## src/rtl/wb_timer.sv

```systemverilog
// Wishbone classic interval timer: 32-bit down-counter with prescaler, auto-reload and IRQ.
// Define WB_TIMER_CYCLECNT_EN to expose a 64-bit free-running cycle counter at address 4.
module wb_timer #(
    parameter int DATA_WIDTH = 64,
    parameter int ADDR_WIDTH = 64,
    parameter int PRESCALE   = 1
) (
    input  logic                    sys_clock_i,
    input  logic                    sys_reset_i,
    input  logic                    wbs_cycle_i,
    input  logic                    wbs_strobe_i,
    input  logic                    wbs_we_i,
    input  logic [ADDR_WIDTH-1:0]   wbs_addr_i,
    input  logic [DATA_WIDTH-1:0]   wbs_data_i,
    input  logic [DATA_WIDTH/8-1:0] wbs_sel_i,
    output logic                    wbs_ack_o,
    output logic [DATA_WIDTH-1:0]   wbs_data_o,
    output logic                    irq_o
);
    localparam int PW = $clog2(PRESCALE) + 1;
    localparam logic [PW-1:0] PRESC_LAST = PW'(PRESCALE - 1);

    typedef enum logic [2:0] {
        REG_CTRL   = 3'd0,
        REG_LOAD   = 3'd1,
        REG_COUNT  = 3'd2,
        REG_STATUS = 3'd3,
        REG_CYCLES = 3'd4
    } reg_e;

    logic                  en, periodic, irq_en, expired;
    logic [31:0]           load, count;
    logic [PW-1:0]         presc;
    logic                  req, wr, tick, ctrl_wr;
    logic [2:0]            reg_sel;
    logic [DATA_WIDTH-1:0] rd_val;
    logic                  unused_bits;

    assign req     = wbs_cycle_i & wbs_strobe_i & ~wbs_ack_o;
    assign wr      = req & wbs_we_i;
    assign reg_sel = wbs_addr_i[5:3];
    assign tick    = en && (presc == PRESC_LAST);
    assign ctrl_wr = wr && (reg_sel == REG_CTRL) && wbs_sel_i[0];
    assign irq_o   = expired & irq_en;

    assign unused_bits = ^{wbs_addr_i[ADDR_WIDTH-1:6], wbs_addr_i[2:0],
                           wbs_data_i[DATA_WIDTH-1:32], wbs_sel_i[DATA_WIDTH/8-1:4]};

    function automatic logic [31:0] merge(input logic [31:0] old, input logic [31:0] val,
                                          input logic [3:0] be);
        logic [31:0] res;
        res = old;
        for (int unsigned i = 0; i < 4; i++)
            if (be[i]) res[8*i +: 8] = val[8*i +: 8];
        return res;
    endfunction

`ifdef WB_TIMER_CYCLECNT_EN
    logic [63:0] cycles;

    always_ff @(posedge sys_clock_i) begin
        if (sys_reset_i) cycles <= '0;
        else             cycles <= cycles + 64'd1;
    end
`endif

    always_comb begin
        rd_val = '0;
        case (reg_sel)
            REG_CTRL:   rd_val[2:0]  = {irq_en, periodic, en};
            REG_LOAD:   rd_val[31:0] = load;
            REG_COUNT:  rd_val[31:0] = count;
            REG_STATUS: rd_val[0]    = expired;
`ifdef WB_TIMER_CYCLECNT_EN
            REG_CYCLES: rd_val       = DATA_WIDTH'(cycles);
`endif
            default:    rd_val       = '0;
        endcase
    end

    always_ff @(posedge sys_clock_i) begin
        if (sys_reset_i) begin
            wbs_ack_o  <= 1'b0;
            wbs_data_o <= '0;
            en         <= 1'b0;
            periodic   <= 1'b0;
            irq_en     <= 1'b0;
            expired    <= 1'b0;
            load       <= '0;
            count      <= '0;
            presc      <= '0;
        end else begin
            wbs_ack_o  <= req;
            wbs_data_o <= (req && !wbs_we_i) ? rd_val : '0;

            if (en)
                presc <= tick ? '0 : presc + PW'(1);

            // A CTRL write clearing EN on the expiry tick suppresses the periodic reload.
            if (tick) begin
                if (count != '0)
                    count <= count - 32'd1;
                else if (!periodic)
                    en <= 1'b0;
                else if (!(ctrl_wr && !wbs_data_i[0]))
                    count <= load;
            end

            if (wr) begin
                case (reg_sel)
                    REG_CTRL: begin
                        if (wbs_sel_i[0]) begin
                            en       <= wbs_data_i[0];
                            periodic <= wbs_data_i[1];
                            irq_en   <= wbs_data_i[2];
                            if (!en && wbs_data_i[0]) begin
                                count <= load;
                                presc <= '0;
                            end
                        end
                    end
                    REG_LOAD:   load  <= merge(load, wbs_data_i[31:0], wbs_sel_i[3:0]);
                    REG_COUNT:  count <= merge(count, wbs_data_i[31:0], wbs_sel_i[3:0]);
                    REG_STATUS: if (wbs_sel_i[0] && wbs_data_i[0]) expired <= 1'b0;
                    default: ;
                endcase
            end

            // Set after the W1C clear so a same-cycle expiry wins.
            if (tick && (count == '0))
                expired <= 1'b1;
        end
    end
endmodule

```

## config.mk

```make
export PLATFORM = asap7
export DESIGN_NAME = wb_timer
export DESIGN_NICKNAME = d
export VERILOG_FILES = /design/src/rtl/wb_timer.sv
export SDC_FILE = /design/constraint.sdc
export NUM_CORES = 1
export LEC_CHECK = 0
export BUFFER_PORTS_ARGS = -buffer_cell BUFx2_ASAP7_75t_R
export CAP_MARGIN = 30
export CORE_MARGIN = 0.5
export CORE_UTILIZATION = 59
export CORNER = WC
export CTS_CLUSTER_DIAMETER = 8
export DETAILED_ROUTE_END_ITERATION = 8
export PLACE_DENSITY_LB_ADDON = 0.08
export SLEW_MARGIN = 15
export SYNTH_ARGS = -nofsm -noshare
export SYNTH_HDL_FRONTEND = slang
export SYNTH_SLANG_ARGS = --single-unit
export TNS_END_PERCENT = 1
```

## constraint.sdc

```tcl
# times in ps, capacitances in fF
create_clock -name sys_clock_i -period 1660 [get_ports sys_clock_i]
set_input_delay 0 -clock sys_clock_i [delete_from_list [all_inputs] [get_ports sys_clock_i]]
set_output_delay 0 -clock sys_clock_i [all_outputs]
set_load 2 [all_outputs]
```

Word-level counts from Yosys, hierarchy flattened. Index checks and enable logic that the tools add are counted.

Bits in registers: 134. Bits in latches: 0. Bits in writable memories: 0. Bits in read-only memories: 0. Input bits: 141. Output and inout port bits: 66. Logic and storage cells: 87. Memories: 0.

Add/subtract/negate cells: 2. Multipliers: 0. Divide/modulo/power cells: 0. $lt $le $gt $ge: 0. Equality and inequality tests: 7. Shift operators: 0. Multiplexer cells: 31. Bitwise gates (word level): 7. Reductions and logical operators: 24.

Operators by type and width (count): 32-bit two-way mux (7); 32-bit one-hot mux with 2 select lines (1); 29-bit one-hot mux with 2 select lines (1); 32-bit logical NOT (1); 8-bit two-way mux (4); 32-bit nonzero test (1); 32-bit by 1-bit subtractor with 32-bit output, second input constant (1); 3-bit AND reduction (6); 1-bit two-way mux (16); 3-bit != test, second input constant (4); 1-bit logical AND (8); 3-bit by 2-bit == test with 1-bit output, second input constant (2); 2-bit one-hot mux with 3 select lines (1); 2-bit nonzero test (3); 1-bit bitwise AND (4); 1-bit one-hot mux with 4 select lines (1); 3-bit by 1-bit == test with 1-bit output, second input constant (1); 1-bit logical NOT (3); 3-bit logical NOT (1); 1-bit NOT (3); 2-bit OR reduction (1); 1-bit adder, second input constant (1).

Logic depth before layout (Yosys ltp). Gate-level depths: netlist of run 1.

Word-level depth: 14. Mapped depth: 10. Gate-level depth less buffers: 7.

Worst setup path after synthesis of run 1. OpenSTA, ideal clock, no wires.

Kind: register -> register. Start point: register count[12]. End point: register count[24]. Setup time: 8.5 ps. Arrival time: 534.3 ps. Required time: 1651.5 ps. Slack: 1117.2 ps. Stages on the path, launching flop included: 9. Path buffers: 1. Clock period less this slack: 542.8 ps. Cell sequence: DFFHQNx1 > AND4x2 > AND5x2 > AND4x1 > XNOR2x2 > OA21x2 > OA211x2 > OA211x2 > BUFx2.

Word-level cells in the longest chain between the ends: 7. Elaborated cells between the ends (all ways): 8. Classes of those cells: add/sub (1); mux (6); reduce/logical (1).

RTL lines: start: declaration (RTL line 32) `logic [31:0] load, count;`; start signal: assignment (RTL line 102) `count <= count - 32'd1;`; start signal: assignment (RTL line 106) `count <= load;`; start signal: assignment (RTL line 117) `count <= load;`; 32-bit by 1-bit subtractor with 32-bit output / 32-bit nonzero test (equally long branches) (RTL line 102, 101); 32-bit two-way mux (*) (RTL line 101) `if (count != '0)`; 32-bit two-way mux (*) (RTL line 100) `if (tick) begin`; 32-bit two-way mux (RTL line 116) `if (!en && wbs_data_i[0]) begin`; 32-bit two-way mux (RTL line 112) `if (wbs_sel_i[0]) begin`; 32-bit one-hot mux with 2 select lines (RTL line 110) `case (reg_sel)`; 32-bit two-way mux (*) (RTL line 109) `if (wr) begin`.

Mark *: on every way between the ends. The rest lies on a longest branch, timed or not. A chain may end at the register's enable or synchronous reset.

Worst setup path in the final report of run 1.
Start point: register count[2]. End point: register count[0].

Word-level cells in the longest chain between the ends: 7.

RTL lines (RTL line): 32-bit nonzero test (*) (101); 32-bit two-way mux (*) (101); 32-bit two-way mux (*) (100); 32-bit two-way mux (116); 32-bit two-way mux (112); 32-bit one-hot mux with 2 select lines (110); 32-bit two-way mux (*) (109).

Marked as above.

==> results.json, run 1 <==
{
  "slowest_delay_ps": 126,
  "area_delta_synth_final_pct": 10.5,
  "crit_path_top_delay_cell": "DFFHQNx1",
  "worstMarginPinSlew_ps": 229,
  "cpLargestDelayFamily": "simple AND/OR/NAND/NOR gates",
  "cp_common_cell": "BUFx2",
  "yosys-top-cells-area": "DFFHQNx1 (29%), BUFx2 (9.3%), OA211x2 (6.9%)",
  "rsz0062_at_grt": "no",
  "numClockSinks": 102,
  "pre_cts_ws_ps": 1000,
  "grt_max_degree": 47,
  "path_max_fanout": 23,
  "p_leak_nw": 1510,
  "die_y_um": 14.2,
  "diodes": 0,
  "synth_cells": 837,
  "startpoint_type": "register",
  "route.detailed.drc": 0,
  "drive_above_1_share_pct": 44.1,
  "ant_nets": 0,
  "fin_nets": 1083,
  "yosysWarningCount": 1,
  "crit_chain": "AND5x2, AND3x2, AND3x1, BUFx2, OA21x2, AO21x1, OA211x2, AOI211x1, BUFx2",
  "critPathBufInv": 2,
  "maxCapViolCount": 0,
  "portBuffers": 77,
  "min_path_type": "in -> reg",
  "finalPower_mw": 0.125,
  "ys_types": 41,
  "synth_top_area_share_pct": 29.1,
  "start_util_pct": 60.3,
  "cts_resized": 0,
  "boundaryPins": 207,
  "core-area_sq_um": 169,
  "cp.depth": 9,
  "required_ps": 1760,
  "fill_cells": 921,
  "clkTransAtPathRegs_ps": 51,
  "finalCritPeriodShare_pct": 41.8,
  "root_buffer": "BUFx4",
  "cts_buffers": 9,
  "fmax_mhz": 1440,
  "tritoncts": "built",
  "period_needed_ps": 694,
  "synth_seq_cells": 102,
  "dr_wl_m3_mm": 1.24,
  "status": "completed",
  "detail_route.iter0.violations": 190,
  "grt_pass1_vias": 7628,
  "powerDensity_nw_per_um2": 1110,
  "wl_m4_um": 305,
  "cts_max_level": 3,
  "vias_per_cell": 8.02,
  "track_usage_pct": 15.3,
  "yosys.area.top_type": "DFFHQNx1",
  "rr_worst_depth": 9,
  "rows": 48,
  "place_hpwl_mm": 1.61,
  "slew_violations": 0,
  "slew_headroom_pct": 28.5,
  "first_pass_iters": 4,
  "ys_seq_area_share_pct": 29.1,
  "wl_mm": 2.48,
  "clock_latency_ps": 102,
  "hold_viol": 0,
  "wl_m2_um": 878,
  "syn_area_per_cell_sq_um": 0.122,
  "cts_setup_buffers": 0,
  "final.setup.worst_slack_ps": 966,
  "tns_ps": 0,
  "grt_pass1_wl_mm": 3.82,
  "setup_viol_count_final": 0,
  "peakVddDrop_uv": 703,
  "skew_ps": 8.61,
  "grt-ovfl-total": 0,
  "clock_path_buffers": 2,
  "gp_congestion": 0.596,
  "dieArea_sq_um": 200,
  "wire_per_inst_um": 2.38,
  "end_kind": "register",
  "die_x_um": 14.2,
  "crit_arrival_ps": 794,
  "synth_area_sq_um": 102,
  "route.vias.total": 8361,
  "hold_depth": 5,
  "crit_type": "reg -> reg"
}
==> power by group <==
part / internal [mW] / switching [mW] / leakage [nW]
logic: 0.0139 / 0.0149 / 1220
clock network: 0.0144 / 0.0216 / 35.1
registers: 0.0576 / 0.000872 / 256
total: 0.0858 / 0.0374 / 1510
==> stage by stage <==
stage / cells / area [sq um] / utilization [%] / hold slack [ps]
5_1_grt: 1043 / 113 / 66.6 / 0.338
4_1_cts: 1040 / 112 / 66.4 / 0.867
2_1_floorplan: 868 / 103 / - / 23.4
3_5_place_dp: 911 / 102 / 60.2 / 58.3
3_3_place_gp: 911 / 102 / 60.2 / 58.0
6_report: 1043 / 113 / 66.6 / 2.56
==> state kept, by name (all words and copies together), names as in the netlist <==
name        cells
periodic        1
wbs_ack_o       1
load           32
en              1
wbs_data_o     32
irq_en          1
expired         1
count          32
presc           1
==> cell families after synthesis <==
logic type	after synthesis	synth area share, %
AOI/OAI and AO/OA	309	36.2
and+or+nand+nor	208	19.3
other	1	0.0429
buffers and inverters	202	13.0
xor gates and xnor gates	15	2.36
DFF	102	29.1
==> what timing repair did <==
item,4_1_cts,5_1_grt
endpoints found under the setup margin,0,0
hold endpoints to repair,66,1
hold buffers,113,1
==> cells in the mapped netlist <==
master and n:
XOR2x2 6, AO32x1 6, OR4x1 4, AND2x2 21, AOI221x1 14, OR2x2 5
BUFx2 130, NAND2x1 64, BUFx6f 3, OA21x2 51, AO21x1 69, AND4x1 13
INVx1 63, OAI21x1 25, DFFHQNx1 102, OA222x2 1, BUFx4f 1, TIELOx1 1
AND5x1 7, AND3x1 23, NAND3x1 2, AND3x2 1, BUFx3 5, AND4x2 3
OA22x2 34, NOR3x1 1, AO221x1 10, XNOR2x2 9, AO22x1 8, OAI22x1 5
OA221x2 1, OA211x2 60, AOI22x1 2, NAND2x2 1, OR3x1 18, AND5x2 3
NOR2x1 41, AOI21x1 13, AOI211x1 8, OA31x2 2, OR5x1 1
==> layout by cell type, fill, tap and decap left out, drive strengths merged, types with 2 or more instances in the layout <==
cell type / instances
OR2: 5
XNOR2: 9
NOR2: 41
BUF: 212
NAND3: 2
AND5: 10
AO21: 69
OA22: 34
AOI22: 2
OR4: 4
XOR2: 6
OA31: 2
OA211: 60
AND3: 24
INV: 68
OAI22: 5
AO22: 8
AO221: 10
AO32: 6
AND4: 16
OR3: 18
OAI21: 25
AOI211: 8
NAND2: 65
AOI21: 13
TIELO: 32
AND2: 21
DFFHQN: 102
AOI221: 14
OA21: 51
==> layer usage <==
layer,up-vias,GRT usage [%]
M7,-,0
M6,0,0
M5,2,2.90
M4,81,3.55
M3,693,32.8
M2,4485,34.8
M1,3100,-
==> final timing paths <==
path	endpoint	slack, ps	from
setup / recovery	count[0]	966	count[2]
hold / removal	count[28]	3	sys_reset_i
setup reg to reg	count[0]	966	count[2]
hold reg to reg	wbs_data_o[18]	107	load[18]
==> final cells by class <==
class	count	area (sq um)	share of cell area (%)
well taps	96	2.80	2.48
repair buffers	202	14.9	13.2
inverters	63	2.77	2.46
clock inverters	6	0.816	0.724
flip-flops and latches	102	29.7	26.4
tie cells	32	1.40	1.24
multi-input cells	532	59.0	52.3
clock buffers	10	1.36	1.20
==> tightest hold or removal path: cells and delay by family <==
kind | cells | cell delay [ps]
buf+inv | 3 | 79
compound gates | 2 | 53
Note: power is estimated with default switching activity, not from simulation.
==> inputs of run 2 (changes only) <==
Settings changed: CORE_UTILIZATION 59 to 50.
Clock period 1660 ps to 580 ps, I/O delays scaled along.
==> run 2 against run 1 <==
  * Cell area is 3.5% higher
  * Sequential power grew to 2.8 times the previous value
  * Maximum frequency increased by 22%
  * Register-to-register slack got worse by 960 ps
  * Non-clock buffer count increased by 48
  * Routed wire length grew 6.3%
  * Hold slack improved by 2.5 ps
  * Critical path type unchanged
  * Cell count rose by 5.4%
  * Largest power group unchanged
  * Combinational power rose to 2.9 times the previous value
  * First-iteration DRC count is 3.7% higher
  * Flip-flop and latch count unchanged
  * Largest cell class unchanged
==> results.json, run 2 (same netlist as run 1, synthesis figures left out) <==
{
  "boundaryPins": 207,
  "finalCritPeriodShare_pct": 98.2,
  "cts_setup_buffers": 0,
  "pre_cts_ws_ps": 29.8,
  "critPathBufInv": 1,
  "cts_max_level": 3,
  "tritoncts": "built",
  "wire_per_inst_um": 2.40,
  "status": "completed",
  "hold_viol": 0,
  "crit_chain": "AND5x2, AND5x2, NAND3x1, BUFx2, OA21x2, AO21x1, AO22x1, AOI221x1",
  "fin_cells": 1099,
  "internal-power_mw": 0.255,
  "crit_path_top_delay_cell": "DFFHQNx1",
  "final_cell_mix": "BUFx2 (243), DFFHQNx1 (102), AO21x1 (68), NAND2x1 (64), INVx1 (62)",
  "clock_path_buffers": 2,
  "layout_commonest_cell": "BUFx2",
  "skew_ps": 8.44,
  "wl_m2_um": 983,
  "net-switching-power_mw": 0.102,
  "numClockSinks": 102,
  "cts_buffers": 9,
  "setup_viol_count_final": 0,
  "ant_nets": 0,
  "reg_top3": "count: 32 flops, load: 32 flops, wbs_data_o: 32 flops",
  "maxCapViolCount": 0,
  "powerDensity_nw_per_um2": 3070,
  "die_x_um": 15.3,
  "grt_pass1_wl_mm": 4.05,
  "fin_nets": 1131,
  "reg2reg_slack_ps": 10,
  "whs_ps": 5.05,
  "final.setup.worst_slack_ps": 10.5,
  "portBuffers": 77,
  "place_hpwl_mm": 1.75,
  "area_delta_synth_final_pct": 14.4,
  "end_kind": "register",
  "slew_violations": 0,
  "dp_cells": 971,
  "die_y_um": 15.3,
  "gp_congestion": 0.586,
  "p_clk_share_pct": 29.1,
  "slew_headroom_pct": 28.3,
  "place_area_sq_um": 107,
  "rows": 52,
  "worstMarginPinSlew_ps": 229,
  "clock_latency_ps": 99,
  "root_buffer": "BUFx4",
  "clkTransAtPathRegs_ps": 47,
  "grt_max_degree": 42,
  "min_path_type": "in -> reg",
  "rsz0062_at_grt": "no",
  "peakVddDrop_uv": 1350,
  "grt-ovfl-total": 0,
  "pwr-share-comb_pct": 24.5,
  "fmax_mhz": 1760,
  "required_ps": 654,
  "p_leak_nw": 1600,
  "vias_per_cell": 7.86,
  "wl_m4_um": 267,
  "wl_mm": 2.64,
  "final_util_pct": 58.5,
  "crit_type": "reg -> reg",
  "first_pass_iters": 4,
  "swShare_pct": 28.4,
  "tns_ps": 0,
  "route.detailed.drc": 0,
  "dieArea_sq_um": 234,
  "cp_common_cell": "AND5x2",
  "dr_wl_m3_mm": 1.32,
  "core-area_sq_um": 199,
  "p_seq_share_pct": 46.4,
  "drive_above_1_share_pct": 46.9,
  "period_needed_ps": 570,
  "track_usage_pct": 13.9,
  "finish.instance_area_sq_um": 117,
  "path_max_fanout": 14,
  "diodes": 0,
  "startpoint_type": "register",
  "slowest_delay_ps": 93,
  "crit_arrival_ps": 643,
  "route.vias.total": 8633,
  "grt_pass1_vias": 8018,
  "detail_route.iter0.violations": 197,
  "finalPower_mw": 0.358,
  "start_util_pct": 51.2,
  "cpLargestDelayFamily": "simple AND/OR/NAND/NOR gates"
}
## run 2: cell count changes in the layout (fill, tap and decap cells not counted), sizes merged
cell	delta
BUF	+53
INV	-4
CKINVDC	-1
## run 2: final cells by class
class | count | area, sq um
fill | 1081 | 82.7
multi-input combinational | 532 | 59.1
sequential | 102 | 29.7
timing repair buffer | 250 | 18.7
tap | 104 | 3.03
inverter | 63 | 2.77
clock buffer | 15 | 1.94
tie | 32 | 1.40
clock inverter | 1 | 0.0729
## run 2: worst reg2reg max path, delay by kind of cell (launching register included)
family                 cells  stage delay [ps]
DFF                        1               93
and+or+nand+nor            3              243
AOI/OAI and AO/OA          4              137
buffers and inverters      1               72
## run 2: power by group through the flow
stage	clock network (mW)	registers, mW	logic, mW
6_report	0.104	0.166	0.0877
4_1_cts	0.105	0.166	0.0858
2_1_floorplan	0	0.174	0.0661
3_5_place_dp	0	0.173	0.0783
3_3_place_gp	0	0.173	0.0778
5_1_grt	0.109	0.166	0.0907
## run 2: per-layer routing
metal	global-route usage (%)	share of wire, %
M2	32.5	37
M3	29.4	50
M4	2.37	10
M5	2.62	2.4
M6	0	0
M7	0	0
## run 2: worst paths after layout
check / from / to / cells after the start
setup / recovery: count[15] / count[5] / 8
setup reg to reg: count[15] / count[5] / 8
hold reg to reg: load[11] / wbs_data_o[11] / 2
hold / removal: wbs_data_i[1] / load[1] / 4
## run 2: timing repair
action                                 4_1_cts  5_1_grt
hold buffers                               106        6
resized for setup                            0        1
setup endpoints to repair                    0        1
endpoints found under the hold margin       66        7
==> inputs of run 3 (changes only) <==
Settings changed: CORE_UTILIZATION 50 to 24.
==> run 3 against run 2 <==
  * Clock skew is 0.48 ps higher
  * Register-to-register slack better by 18 ps
  * Power is 2.6% higher
  * Global-route usage is 5.2 points lower
  * Die area is 100% higher
  * Critical path type unchanged
  * Critical endpoint is now count[9]
==> results.json, run 3 (same netlist as run 1, synthesis figures left out) <==
{
  "grt-ovfl-total": 0,
  "cts_setup_buffers": 0,
  "rows": 76,
  "seq_area_sq_um": 29.7,
  "area_delta_synth_final_pct": 18.3,
  "p_leak_nw": 1660,
  "powerDensity_nw_per_um2": 3040,
  "slowest_delay_ps": 96,
  "pre_cts_ws_ps": 42.0,
  "crit_chain": "AND5x2, AND5x2, NAND3x1, BUFx2, OR3x1, OA211x2, AO221x1, AOI221x1",
  "end_kind": "register",
  "cp_common_cell": "AND5x2",
  "tns_ps": 0,
  "multi_input_area_sq_um": 59.0,
  "root_buffer": "BUFx4",
  "slew_violations": 0,
  "start_util_pct": 24.2,
  "tritoncts": "built",
  "route.vias.total": 8517,
  "peakVddDrop_uv": 1080,
  "period_needed_ps": 551,
  "finalCritPeriodShare_pct": 95.1,
  "portBuffers": 77,
  "wl_mm": 3.30,
  "wire_per_inst_um": 2.79,
  "startpoint_type": "register",
  "ant_nets": 0,
  "dieArea_sq_um": 467,
  "track_usage_pct": 8.62,
  "diodes": 0,
  "clock_path_buffers": 2,
  "final_cell_mix": "BUFx2 (275), DFFHQNx1 (102), AO21x1 (68), NAND2x1 (64), INVx1 (62)",
  "grt_pass1_vias": 7861,
  "vias_per_cell": 7.21,
  "fmax_mhz": 1810,
  "numClockSinks": 102,
  "first_pass_iters": 4,
  "critPathBufInv": 1,
  "hold_viol": 0,
  "cts_max_level": 3,
  "worstMarginPinSlew_ps": 243,
  "gp_congestion": 0.564,
  "boundaryPins": 207,
  "setup_viol_count_final": 0,
  "min_path_type": "in -> reg",
  "die_y_um": 21.6,
  "fin_nets": 1166,
  "status": "completed",
  "maxCapViolCount": 0,
  "detail_route.iter0.violations": 168,
  "rsz0062_at_grt": "no",
  "grt_pass1_wl_mm": 4.77,
  "grt_max_degree": 30,
  "clkTransAtPathRegs_ps": 48,
  "clock_latency_ps": 107,
  "fill_cells": 2091,
  "core-area_sq_um": 422,
  "slew_headroom_pct": 24.1,
  "crit_type": "reg -> reg",
  "place_hpwl_mm": 2.32,
  "drive_above_1_share_pct": 48.6,
  "crit_path_top_delay_cell": "DFFHQNx1",
  "finalPower_mw": 0.368,
  "cpLargestDelayFamily": "simple AND/OR/NAND/NOR gates",
  "cts_buffers": 9,
  "die_x_um": 21.6,
  "final.setup.worst_slack_ps": 28.7,
  "path_max_fanout": 9,
  "crit_arrival_ps": 633,
  "route.detailed.drc": 0,
  "reg_top3": "count: 32 flops, load: 32 flops, wbs_data_o: 32 flops",
  "skew_ps": 8.92,
  "required_ps": 661,
  "layout_commonest_cell": "BUFx2"
}
==> run 3: tightest hold or removal path: stages <==
cell and delay (ps):
BUFx2 23, BUFx2 26, BUFx2 30, OAI21x1 17
OA21x2 28, AOI221x1 18
==> run 3: power by group <==
group	total (mW)	switching, mW	internal, mW	leakage [nW]
Clock	0.112	0.0619	0.0502	38.1
Combinational	0.0893	0.0468	0.0411	1370
Sequential	0.166	0.00120	0.165	256
Total	0.368	0.110	0.256	1660
==> run 3: final cells by class <==
cell class,instances,area share (%)
Multi-Input combinational cell,532,48.9
Sequential cell,102,24.6
Timing Repair Buffer,285,17.6
Tap cell,152,3.67
Inverter,63,2.29
Clock buffer,13,1.52
Tie cell,32,1.16
Clock inverter,3,0.205
==> run 3: what timing repair did <==
action	in CTS	in global routing
resized for setup	0	0
hold endpoints to repair	71	4
hold buffers	126	4
==> run 3: per-stage QoR <==
step / instance area (sq um) / cells / hold slack (ps) / util [%]
detailed placement: 109 / 1036 / 59.0 / 25.9
floorplan: 103 / 868 / 23.4 / -
global route: 121 / 1182 / 0.0193 / 28.6
global placement: 109 / 1036 / 58.3 / 25.9
finish: 121 / 1182 / 9.72 / 28.6
CTS: 120 / 1178 / 0.781 / 28.5
==> run 3: worst paths after layout <==
check | start | end | slack, ps | cells after the start
worst min register to register | load[18] | wbs_data_o[18] | 110 | 2
worst max-delay path | count[15] | count[9] | 29 | 8
worst min-delay path | wbs_data_i[10] | count[10] | 10 | 6
worst max register to register | count[15] | count[9] | 29 | 8
==> run 3: per-layer routing <==
metal	up-vias	track usage, %	routed length [um]
M1	3266	-	-
M2	4839	21.8	1570
M3	337	16.6	1540
M4	75	1.37	128
M5	0	2.13	67
M6	0	0	0
M7	-	0	0
